**src/rtl/hamming_deint_rx.sv**
```systemverilog
// hamming_deint_rx
//   Serial receive back end for the Hamming/interleave link. Collects a
//   28-bit frame one bit per strobe, undoes the 4x7 block interleave, then
//   decodes four Hamming(7,4) codewords (one per cycle) and presents the
//   recovered 16-bit word with one error flag per codeword.
//
//   Build option: define HAMMING_RX_CORRECT_EN to apply single-bit
//   correction. Without it the block is detect-only: the data nibbles are
//   taken uncorrected, and err_mask is reported the same way.
//
// Ports
//   clk        in   system clock, rising edge
//   rst        in   synchronous active-high reset
//   ser_in     in   received line bit, sampled when ser_valid=1
//   ser_valid  in   bit strobe
//   ser_sof    in   start of frame (bit t=0), qualified by ser_valid
//   data_out   out  [15:0] decoded word, held until the next frame completes
//   data_valid out  one-cycle pulse when data_out/err_mask update
//   err_mask   out  [3:0] bit r set when codeword r had a nonzero syndrome
//   overrun    out  one-cycle pulse the cycle after a strobe is dropped
//   state_dbg  out  [1:0] current FSM state (0 IDLE, 1 RECV, 2 DECODE, 3 OUT)
//
// Handshake: ser_valid is a plain strobe with no back-pressure. A strobe is
// consumed in IDLE (only with ser_sof) and in RECV; in DECODE/OUT it is
// dropped and flagged through overrun.

module hamming_deint_rx (
   input  logic        clk,
   input  logic        rst,
   input  logic        ser_in,
   input  logic        ser_valid,
   input  logic        ser_sof,
   output logic [15:0] data_out,
   output logic        data_valid,
   output logic [3:0]  err_mask,
   output logic        overrun,
   output logic [1:0]  state_dbg
);

   typedef enum logic [1:0] {
      IDLE   = 2'd0,
      RECV   = 2'd1,
      DECODE = 2'd2,
      OUT    = 2'd3
   } state_t;

   state_t      state;
   logic [4:0]  bit_cnt;
   // cw_buf[r][c]: bit c holds Hamming position c+1 of codeword r
   logic [6:0]  cw_buf [4];
   logic [1:0]  dec_idx;
   logic [15:0] data_shadow;
   logic [3:0]  err_shadow;

   // Decode datapath for the codeword selected by dec_idx
   logic [6:0]  cur_w;
   logic [6:0]  dat_w;
   logic [2:0]  syn;
   logic        syn_nz;
   logic [3:0]  nib;

   always_comb begin
      cur_w  = cw_buf[dec_idx];
      syn[0] = cur_w[0] ^ cur_w[2] ^ cur_w[4] ^ cur_w[6];
      syn[1] = cur_w[1] ^ cur_w[2] ^ cur_w[5] ^ cur_w[6];
      syn[2] = cur_w[3] ^ cur_w[4] ^ cur_w[5] ^ cur_w[6];
      syn_nz = |syn;
      dat_w  = cur_w;
`ifdef HAMMING_RX_CORRECT_EN
      // Syndrome value is the 1-based position of the bad bit
      if (syn_nz) begin
         dat_w[syn - 3'd1] = ~cur_w[syn - 3'd1];
      end
`endif
      // Data bits d1..d4 live at positions 3,5,6,7; d1 is the nibble MSB
      nib = {dat_w[2], dat_w[4], dat_w[5], dat_w[6]};
   end

   always_ff @(posedge clk) begin
      if (rst) begin
         state       <= IDLE;
         bit_cnt     <= 5'd0;
         dec_idx     <= 2'd0;
         data_shadow <= 16'h0000;
         err_shadow  <= 4'b0000;
         data_out    <= 16'h0000;
         err_mask    <= 4'b0000;
         data_valid  <= 1'b0;
         overrun     <= 1'b0;
         for (int i = 0; i < 4; i++) begin
            cw_buf[i] <= 7'd0;
         end
      end else begin
         data_valid <= 1'b0;
         overrun    <= ser_valid && (state == DECODE || state == OUT);

         case (state)
            IDLE: begin
               if (ser_valid && ser_sof) begin
                  cw_buf[0][0] <= ser_in;
                  bit_cnt      <= 5'd1;
                  state        <= RECV;
               end
            end

            RECV: begin
               if (ser_valid) begin
                  if (ser_sof) begin
                     // Restart wins over completing the current frame
                     cw_buf[0][0] <= ser_in;
                     bit_cnt      <= 5'd1;
                  end else begin
                     // t%4 selects the codeword, t/4 the bit within it
                     cw_buf[bit_cnt[1:0]][bit_cnt[4:2]] <= ser_in;
                     if (bit_cnt == 5'd27) begin
                        bit_cnt <= 5'd0;
                        dec_idx <= 2'd0;
                        state   <= DECODE;
                     end else begin
                        bit_cnt <= bit_cnt + 5'd1;
                     end
                  end
               end
            end

            DECODE: begin
               // Codeword r fills data[15-4r -: 4]; 4*(3-r) == {~r,2'b00}
               data_shadow[{~dec_idx, 2'b00} +: 4] <= nib;
               err_shadow[dec_idx]                 <= syn_nz;
               dec_idx                             <= dec_idx + 2'd1;
               if (dec_idx == 2'd3) begin
                  // Load the outputs straight away so data_valid is high
                  // during the OUT cycle together with the new word.
                  data_out   <= {data_shadow[15:4], nib};
                  err_mask   <= {syn_nz, err_shadow[2:0]};
                  data_valid <= 1'b1;
                  state      <= OUT;
               end
            end

            OUT: begin
               state <= IDLE;
            end

            default: state <= IDLE;
         endcase
      end
   end

   assign state_dbg = state;

endmodule

```
**config.mk**
```make
export PLATFORM = ihp-sg13g2
export DESIGN_NAME = hamming_deint_rx
export DESIGN_NICKNAME = d
export VERILOG_FILES = /design/src/rtl/hamming_deint_rx.sv
export SDC_FILE = /design/constraint.sdc
export NUM_CORES = 1
export LEC_CHECK = 0
export ABC_AREA = 1
export BUFFER_PORTS_ARGS = -buffer_cell sg13g2_buf_2
export CORE_MARGIN = 20
export CORE_UTILIZATION = 30
export CTS_CLUSTER_DIAMETER = 80
export DETAILED_ROUTE_END_ITERATION = 8
export GPL_TIMING_DRIVEN = 0
export PLACE_DENSITY = 0.58
export SLEW_MARGIN = 25
export SYNTH_ARGS = -nofsm -noshare
export SYNTH_HDL_FRONTEND = slang
export SYNTH_SLANG_ARGS = --single-unit
```
**constraint.sdc**
```tcl
create_clock -name clk -period 3.55 [get_ports clk]
set_input_delay 0.1775 -clock clk [delete_from_list [all_inputs] [get_ports clk]]
set_output_delay 0.1775 -clock clk [all_outputs]
set_load 0.01 [all_outputs]
```
# Word level (Yosys, flattened, before mapping)
# Memory sizes are Yosys's and may differ from the RTL's. A register that Yosys moved wholly into a read port is not among the register bits.
# Cells that the tools add are included.
dict set report word_totals {
  reg_bits 51
  mem_bits_rw 28
  in_bits 5
  out_inout_bits 24
  wordCells 102
  n_memories 1
}
# memory depth width rd rd_clocked_by_memory_dff wr line_no
set mem_list {}
lappend mem_list {cw_buf 4 7 1 1 4 50} ;# logic [6:0] cw_buf [4];
dict set report classes {
  add_sub_neg 3
  order_cmp 4
  eq_ne 10
  shift 2
  mux 45
  n_bitwise 13
  reduce_logical 15
}
# cell n
set op_table {}
lappend op_table {{2-to-1 mux 2 bit} 11}
lappend op_table {{2-to-1 mux 7 bit} 3}
lappend op_table {{2-to-1 mux 1 bit} 20}
lappend op_table {{2-to-1 mux 5 bit} 4}
lappend op_table {{bitwise mux 16 bit} 1}
lappend op_table {{variable shift 4 x 6 -> 16 bit (first input constant)} 1}
lappend op_table {{indexed part select 4 x 6 -> 16 bit} 1}
lappend op_table {{one-hot mux 5 bit (2 select lines)} 1}
lappend op_table {{XOR 1 bit} 9}
lappend op_table {{!= test 2 bit (second input constant)} 4}
lappend op_table {{one-hot mux 2 bit (4 select lines)} 1}
lappend op_table {{OR reduction 7 bit} 1}
lappend op_table {{equality test 2 bit (second input constant)} 3}
lappend op_table {{negator 4 -> 6 bit} 1}
lappend op_table {{adder 5 x 1 -> 5 bit (second input constant)} 1}
lappend op_table {{equality test 5 bit (second input constant)} 1}
lappend op_table {{AND reduction 5 bit} 1}
lappend op_table {{bitwise mux 4 bit} 1}
lappend op_table {{logical AND 1 bit} 4}
lappend op_table {{< comparator 3 x 4 -> 1 bit (second input constant)} 1}
lappend op_table {{one-hot mux 2 bit (2 select lines)} 1}
lappend op_table {{AND reduction 4 bit} 1}
lappend op_table {{nonzero test 2 bit} 2}
lappend op_table {{demux 1 bit (select 3 bit)} 1}
lappend op_table {{16 further kinds} 17}

# Logic depth before layout (Yosys ltp)
# Gate-level depths: netlist (run 1).
dict set report logic_depth {
  ltp_word 8
  mapped_depth 16
  depth_no_buf 14
}

# Worst setup path before layout (run 1)
# No wires, ideal clock.
dict set report synth_path {
  path_kind {register to register}
  from {reg state[0], in the netlist state_dbg[0]}
  to {mem cw_buf[3][1]}
  setup_ns 0.129
  arrival_ns 1.133
  required_time_ns 3.421
  slack_ns 2.288
  path_stages_with_launch 13
  path_buffers 0
  period_less_slack_ns 1.262
  cell_sequence {dfrbpq_1 > inv_4 > nor2_2 > nand2_2 > nor2_2 > inv_2 > nor2_2 > inv_2 > o21ai_1 > o21ai_1 > nand2b_1 > nand2_1 > o21ai_1}
}
# element line_no
set synth_lines {}
lappend synth_lines {{from (decl)} 47} ;# state_t state;
lappend synth_lines {{from (signal assigned)} 81} ;# state <= IDLE;
lappend synth_lines {{from (signal assigned)} 102} ;# state <= RECV;
lappend synth_lines {{from (signal assigned)} 118} ;# state <= DECODE;
lappend synth_lines {{to (decl)} 50}

==> run_results.csv, run 1 <==
group,metric,value,unit
finish,syn_to_final_growth,24.4,%
setup_path,crit_path_end,"err_mask[3]",
die,die_area,0.0374,sq mm
synthesis,synth_top_area_cell,"dfrbpq_1",
sta,report.final.slew_viol_count,0,
global_route,use_metal3,9.11,%
status,outcome,"complete, but fails checks",
setup_path,critPathCaptureType,"register",
synthesis,ys_types,22,
global_route,grt.busiest_layer,"Metal2",
finish,final_common_cell,"a21oi_1",
sta,setup_viol,0,
clock_tree,clk_latency,0.30,ns
global_route,grt_usage,5.32,%
synthesis,synth_area_leaders,"dfrbpq_1 (53%), a21oi_1 (12%), nand2_1 (8.8%)",
clock_tree,clk_pin_slew,0.03,ns
setup_path,cp-start-kind,"register",
place,dp_hpwl,11100,um
global_route,antenna_found_initial,0,
detailed_routing,drt_iter0_drc,100,
synthesis,syn_inst,484,
place,placedCellCount,608,
setup_path,cp_max_fo,8,
global_route,grt_pass1_vias,3459,
place,post_dp_cell_area,0.00800,sq mm
sta,rsz0062_at_grt,"false",
sta,worst_slew_pin_slew,0.412,ns
finish,utilization,38.9,%
finish,layoutNonFillerInstCount,629,
clock_tree,root_buffer,"buf_8",
sta,hold_violations,0,
setup_path,timing.rr.end,"err_mask[3]",
power,p_per_area,288,mW/mm^2
finish,layout_common_cells,"a21oi_1 (95), nand2_1 (85), dfrbpq_1 (76), tiehi (76), o21ai_1 (50)",
clock_tree,postCtsHoldBufs,0,
detailed_routing,wl_per_cell,22.5,um
global_route,grt_first_pass_wirelength,22000,um
synthesis,ys_seq_area_share,52.8,%
sta,clock_skew,0.0107,ns
power,p_leak,898,nW
setup_path,required,3.72,ns
detailed_routing,wl,14200,um
synthesis,yosys_register_bits,76,
sta,drv_fanout,1,
run,maxCapViolations,0,
detailed_routing,ant_nets,0,
power,irDropWorstVdd,4.95,mV
place,finalWeightedCongestion,0.480,
die,dieHeight,193,um
die,die_w,193,um
setup_path,reg2reg_depth,15,
clock_tree,cts_buffer_depth,2,
die,core_area,0.0226,sq mm
die,start_util,31.2,%
detailed_routing,via_count,3452,
status,violations,"max-fanout violations",
die,io_pins,29,
min_path,whs_path_depth,3,
synthesis,syn_area_per_cell,14.6,sq um
clock_tree,postCtsSetupBuffers,0,
finish,final_layout_size_suffix_gt1_share,9.22,%
die,row_count,39,
sta,min_period_over_period,50.4,%
min_path,hp-class,"in2reg",
setup_path,arrival,1.96,ns
finish,n_antenna_cell,0,
clock_tree,cts_buffers,17,
clock_tree,cts_sinks,76,
global_route,metal4_usage,0,%
clock_tree,htreeDepth,4,
setup_path,worst-r2r-setup-slack,1.76,ns
sta,min_period,1.79,ns
setup_path,critPathKind,"reg2reg",
sta,max_freq,0.559,GHz
power,power,0.00253,W
global_route,grt-ovfl-total,0,
detailed_routing,drc_errors,0,
clock_tree,cts_tree,"built",
finish,fillCellCount,1464,
sta,timing.setup.tns,0,ns
finish,nNetsFinal,632,
synthesis,syn_area,0.00705,sq mm
detailed_routing,viasPerCell,5.49,
synthesis,synth_top_area_share,52.8,%
sta,slew_headroom,83.6,%
global_route,grt_max_degree,17,
clock_tree,ctsResizeCount,0,
synthesis,yosys_warnings,1,
finish,final_area,0.00877,sq mm
die,well_tap_count,0,
detailed_routing,dr.pass1.iters,4,
global_route,metal2_usage,12.5,%
place,port_buffers,28,
==> registers in the layout, indices dropped and copies added (netlist names), named ones only <==
| register | cells |
|---|---|
| bit_cnt | 5 |
| data_valid | 1 |
| dec_idx | 2 |
| state_dbg | 2 |
| overrun | 1 |
| data_shadow | 12 |
| cw_buf | 28 |
| err_mask | 4 |
| err_shadow | 3 |
| data_out | 16 |
==> how the worst min path moves through the flow <==
stage	start	endpoint	slack [ns]
floorplan	data_shadow[4]	data_out[4]	0.27
CTS	ser_valid	overrun	0.09
detailed placement	cw_buf[3][5]	cw_buf[3][5]	0.28
global route	rst	bit_cnt[1]	0.10
finish	ser_valid	overrun	0.11
global placement	cw_buf[3][6]	cw_buf[3][6]	0.28
==> layout make-up <==
cell class | count | area [sq um] | area share [%]
multi-input cells | 337 | 2850 | 32.5
inverters | 48 | 270 | 3.08
clock inverters | 4 | 21.8 | 0.248
clock buffers | 17 | 749 | 8.54
tie cells | 76 | 552 | 6.29
plain buffers | 22 | 194 | 2.21
flip-flops and latches | 76 | 3720 | 42.4
repair buffers | 49 | 406 | 4.63
==> Yosys cell counts <==
library cell   n
tiehi          1
buf_8          2
nand4_1        1
nor2_2         3
nand2_1       85
nor3_1         8
inv_1         45
o21ai_1       50
nand3b_1       1
buf_1         19
buf_2          1
inv_2          2
nand2b_1       8
a21o_1         1
nand3_1       20
a21oi_1       95
inv_4          1
nand2_2        4
xnor2_1        1
dfrbpq_1      76
nor2b_1       18
nor2_1        42
==> routing by layer <==
layer	vias to the layer above	routed length, um
Metal3	47	6700
Metal2	1545	7190
Metal5	-	0
Metal4	0	269
Metal1	1860	-
==> per-stage QoR <==
stage	hold slack (ns)	setup WS (ns)
after floorplan	0.267	2.29
after global routing	0.104	1.52
after global placement	0.278	2.02
after CTS	0.0893	1.75
final	0.108	1.76
after detailed placement	0.281	1.75
==> cells by family after synthesis <==
group / synth area share [%]
and+or+nand+nor: 21.4
AOI/OAI and AO/OA: 18.8
DFF: 52.8
buffers and inverters: 6.59
xor gates and xnor gates: 0.206
other: 0.103
==> where the power goes <==
group | switching [W] | total, W | internal [W]
clock network | 0.000285 | 0.000962 | 0.000677
registers | 0.0000255 | 0.00127 | 0.00124
logic | 0.000198 | 0.000297 | 0.0000993
total | 0.000508 | 0.00253 | 0.00202
==> worst max-delay path, cell delays in order, from the launching register on <==
cell and delay (ns):
dfrbpq_1 0.18, buf_8 0.09, inv_1 0.07, buf_8 0.09
buf_1 0.19, nand2_1 0.12, nor2b_1 0.10, nor2_1 0.12
nand2_1 0.10, nand2_1 0.07, xnor2_1 0.10, nand2_1 0.06
nand2_1 0.04, nand2_1 0.16, nor2b_1 0.13, nor2b_1 0.05
Note: power is estimated with default switching activity, not from simulation.
==> run 2, diff against run 1 <==
PLACE_DENSITY = 0.6   (was 0.58)
clock period = 1.4 ns   (was 3.55 ns; I/O delays follow)
==> run 2 against run 1 <==
  * The flow still finishes with violations (max-fanout violations)
  * Global-route usage hardly changed
  * Routed wire length grew 1.8%
  * Critical path type unchanged
  * Critical path depth down 2
==> run_results.csv, run 2 (synthesis gave the netlist of run 1 again) <==
group,metric,value,unit
power,p_int,0.00531,W
global_route,grt-ovfl-total,0,
detailed_routing,dr.pass1.iters,4,
setup_path,cp_max_fo,4,
detailed_routing,drt_iter0_drc,140,
power,p_leak,875,nW
setup_path,cp-start-kind,"register",
place,placedCellCount,608,
global_route,antenna_found_initial,0,
setup_path,cpMaxStageDelayCell,"dfrbpq_2",
clock_tree,htreeDepth,4,
setup_path,crit_chain,"inv_4 > nor2_2 > nand2_2 > nor2_2 > inv_2 > nor2_2 > inv_2 > o21ai_1 > nand2_2 > buf_4 > nor2_2 > a21oi_1 > a21oi_1",
clock_tree,root_buffer,"buf_8",
sta,clock_skew,0.00809,ns
power,pwr-share-comb,15.7,%
detailed_routing,wl,14400,um
sta,timing.setup.tns,0,ns
sta,min_period_over_period,96.0,%
power,power,0.00672,W
setup_path,crit_path_max_incr_delay,0.21,ns
die,well_tap_count,0,
sta,setup_ws,0.0558,ns
clock_tree,cts_buffers,17,
detailed_routing,wl_metal2,7490,um
die,row_count,39,
clock_tree,clk_latency,0.30,ns
sta,slew_headroom,90.1,%
sta,report.final.slew_viol_count,0,
detailed_routing,maxUsedRoutingLayer,"Metal4",
min_path,hp-class,"in2reg",
sta,setup_viol,0,
finish,top_register,"cw_buf",
finish,largest_reg_flops,28,
status,violations,"max-fanout violations",
place,dp_hpwl,10700,um
sta,worst_slew_pin_slew,0.248,ns
setup_path,critPathCaptureType,"register",
detailed_routing,drc_errors,0,
finish,final_layout_size_suffix_gt1_share,19.4,%
power,irDropWorstVdd,19.9,mV
place,port_buffers,28,
power,p_sw,0.00141,W
clock_tree,cts_tree,"built",
clock_tree,clk_pin_slew,0.03,ns
detailed_routing,wl_per_cell,21.8,um
sta,hold_violations,0,
sta,min_period,1.34,ns
run,maxCapViolations,0,
status,outcome,"complete, but fails checks",
detailed_routing,routed-wl-metal3,6670,um
finish,nNetsFinal,664,
setup_path,critPathKind,"reg2reg",
finish,layout_common_cells,"a21oi_1 (93), tiehi (76), dfrbpq_1 (75), nand2_1 (59), o21ai_1 (50)",
die,die_w,193,um
clock_tree,cts_sinks,76,
finish,top_regs,"cw_buf: 28 flops, data_out: 16 flops, data_shadow: 12 flops",
sta,max_freq,0.744,GHz
die,core_area,0.0226,sq mm
setup_path,crit_family,"simple AND/OR/NAND/NOR gates",
power,p_per_area,713,mW/mm^2
clock_tree,cts_buffer_depth,2,
detailed_routing,viasPerCell,5.38,
detailed_routing,via_count,3555,
power,seq_power_share,47.9,%
setup_path,arrival,1.51,ns
finish,layoutNonFillerInstCount,661,
die,die_area,0.0374,sq mm
sta,drv_fanout,1,
finish,syn_to_final_growth,33.7,%
die,dieHeight,193,um
detailed_routing,ant_nets,0,
setup_path,required,1.57,ns
die,start_util,31.2,%
power,p_sw_share,20.9,%
detailed_routing,wl_metal4,260,um
finish,final_common_cell,"a21oi_1",
setup_path,crit_buf_inv,4,
place,finalWeightedCongestion,0.480,
global_route,grt_pass1_vias,3550,
finish,n_antenna_cell,0,
place,dp_slack,-0.337,ns
global_route,grt_max_degree,17,
setup_path,cpMostUsedCell,"nor2_2",
die,io_pins,29,
global_route,grt_usage,5.27,%
power,clkPwrFrac,36.5,%
global_route,grt_first_pass_wirelength,22100,um
sta,rsz0062_at_grt,"true",
[run 2: routing by layer]
layer | vias to the layer above | global-route usage, %
Metal1 | 1930 | -
Metal4 | 0 | 0
Metal3 | 53 | 9.12
Metal5 | - | 0
Metal2 | 1572 | 12.3
[run 2: power by group through the flow]
| stage | clock (W) | sequential [W] | combinational (W) |
|---|---|---|---|
| finish | 0.00245 | 0.00322 | 0.00105 |
| global route | 0.00257 | 0.00323 | 0.00115 |
| CTS | 0.00249 | 0.00321 | 0.000830 |
| detailed placement | 0 | 0.00324 | 0.000748 |
| global placement | 0 | 0.00323 | 0.000703 |
| floorplan | 0 | 0.00323 | 0.000527 |
[run 2: repair_timing]
| action | 4_1_cts | 5_1_grt |
|---|---|---|
| pin swaps | 7 | 17 |
| setup endpoints to repair | 43 | 41 |
| gates resized for setup | 24 | 59 |
| cloned | 0 | 0 |
| setup buffers | 8 | 22 |
| hold endpoints to repair | 2 | 0 |
| hold buffers | 2 | 0 |
[run 2: final timing paths]
path | start | cells past startpoint | slack [ns] | to
hold reg to reg | data_shadow[4] | 2 | 0.29 | data_out[4]
hold / removal | ser_in | 3 | 0.009 | cw_buf[1][0]
setup reg to reg | state_dbg[0] | 13 | 0.06 | cw_buf[0][2]
setup / recovery | state_dbg[0] | 13 | 0.06 | cw_buf[0][2]
[run 2: layout make-up]
| cell class | count | area, sq um |
|---|---|---|
| clock buffer | 17 | 749 |
| sequential | 76 | 3720 |
| clock inverter | 4 | 21.8 |
| inverter | 48 | 285 |
| tie | 76 | 552 |
| buffer | 22 | 256 |
| timing repair buffer | 81 | 816 |
| multi-input combinational | 337 | 3020 |
| fill | 1408 | 13100 |
[run 2: metrics by stage]
step | utilization, % | area [sq um] | hold slack, ns
6_report | 41.8 | 9430 | 0.00942
5_1_grt | 41.8 | 9430 | 0.0161
4_1_cts | 39.8 | 8980 | 0.00241
3_5_place_dp | 35.4 | 8000 | 0.280
3_3_place_gp | 34.8 | 7850 | 0.279
2_1_floorplan | - | 7590 | 0.176
[run 2: worst min-delay path, delay by kind of cell]
| kind | cells | cell delay (ns) |
|---|---|---|
| buffers and inverters | 1 | 0.06 |
| AND/OR/NAND/NOR | 1 | 0.07 |
| AO/OA/AOI/OAI | 1 | 0.07 |
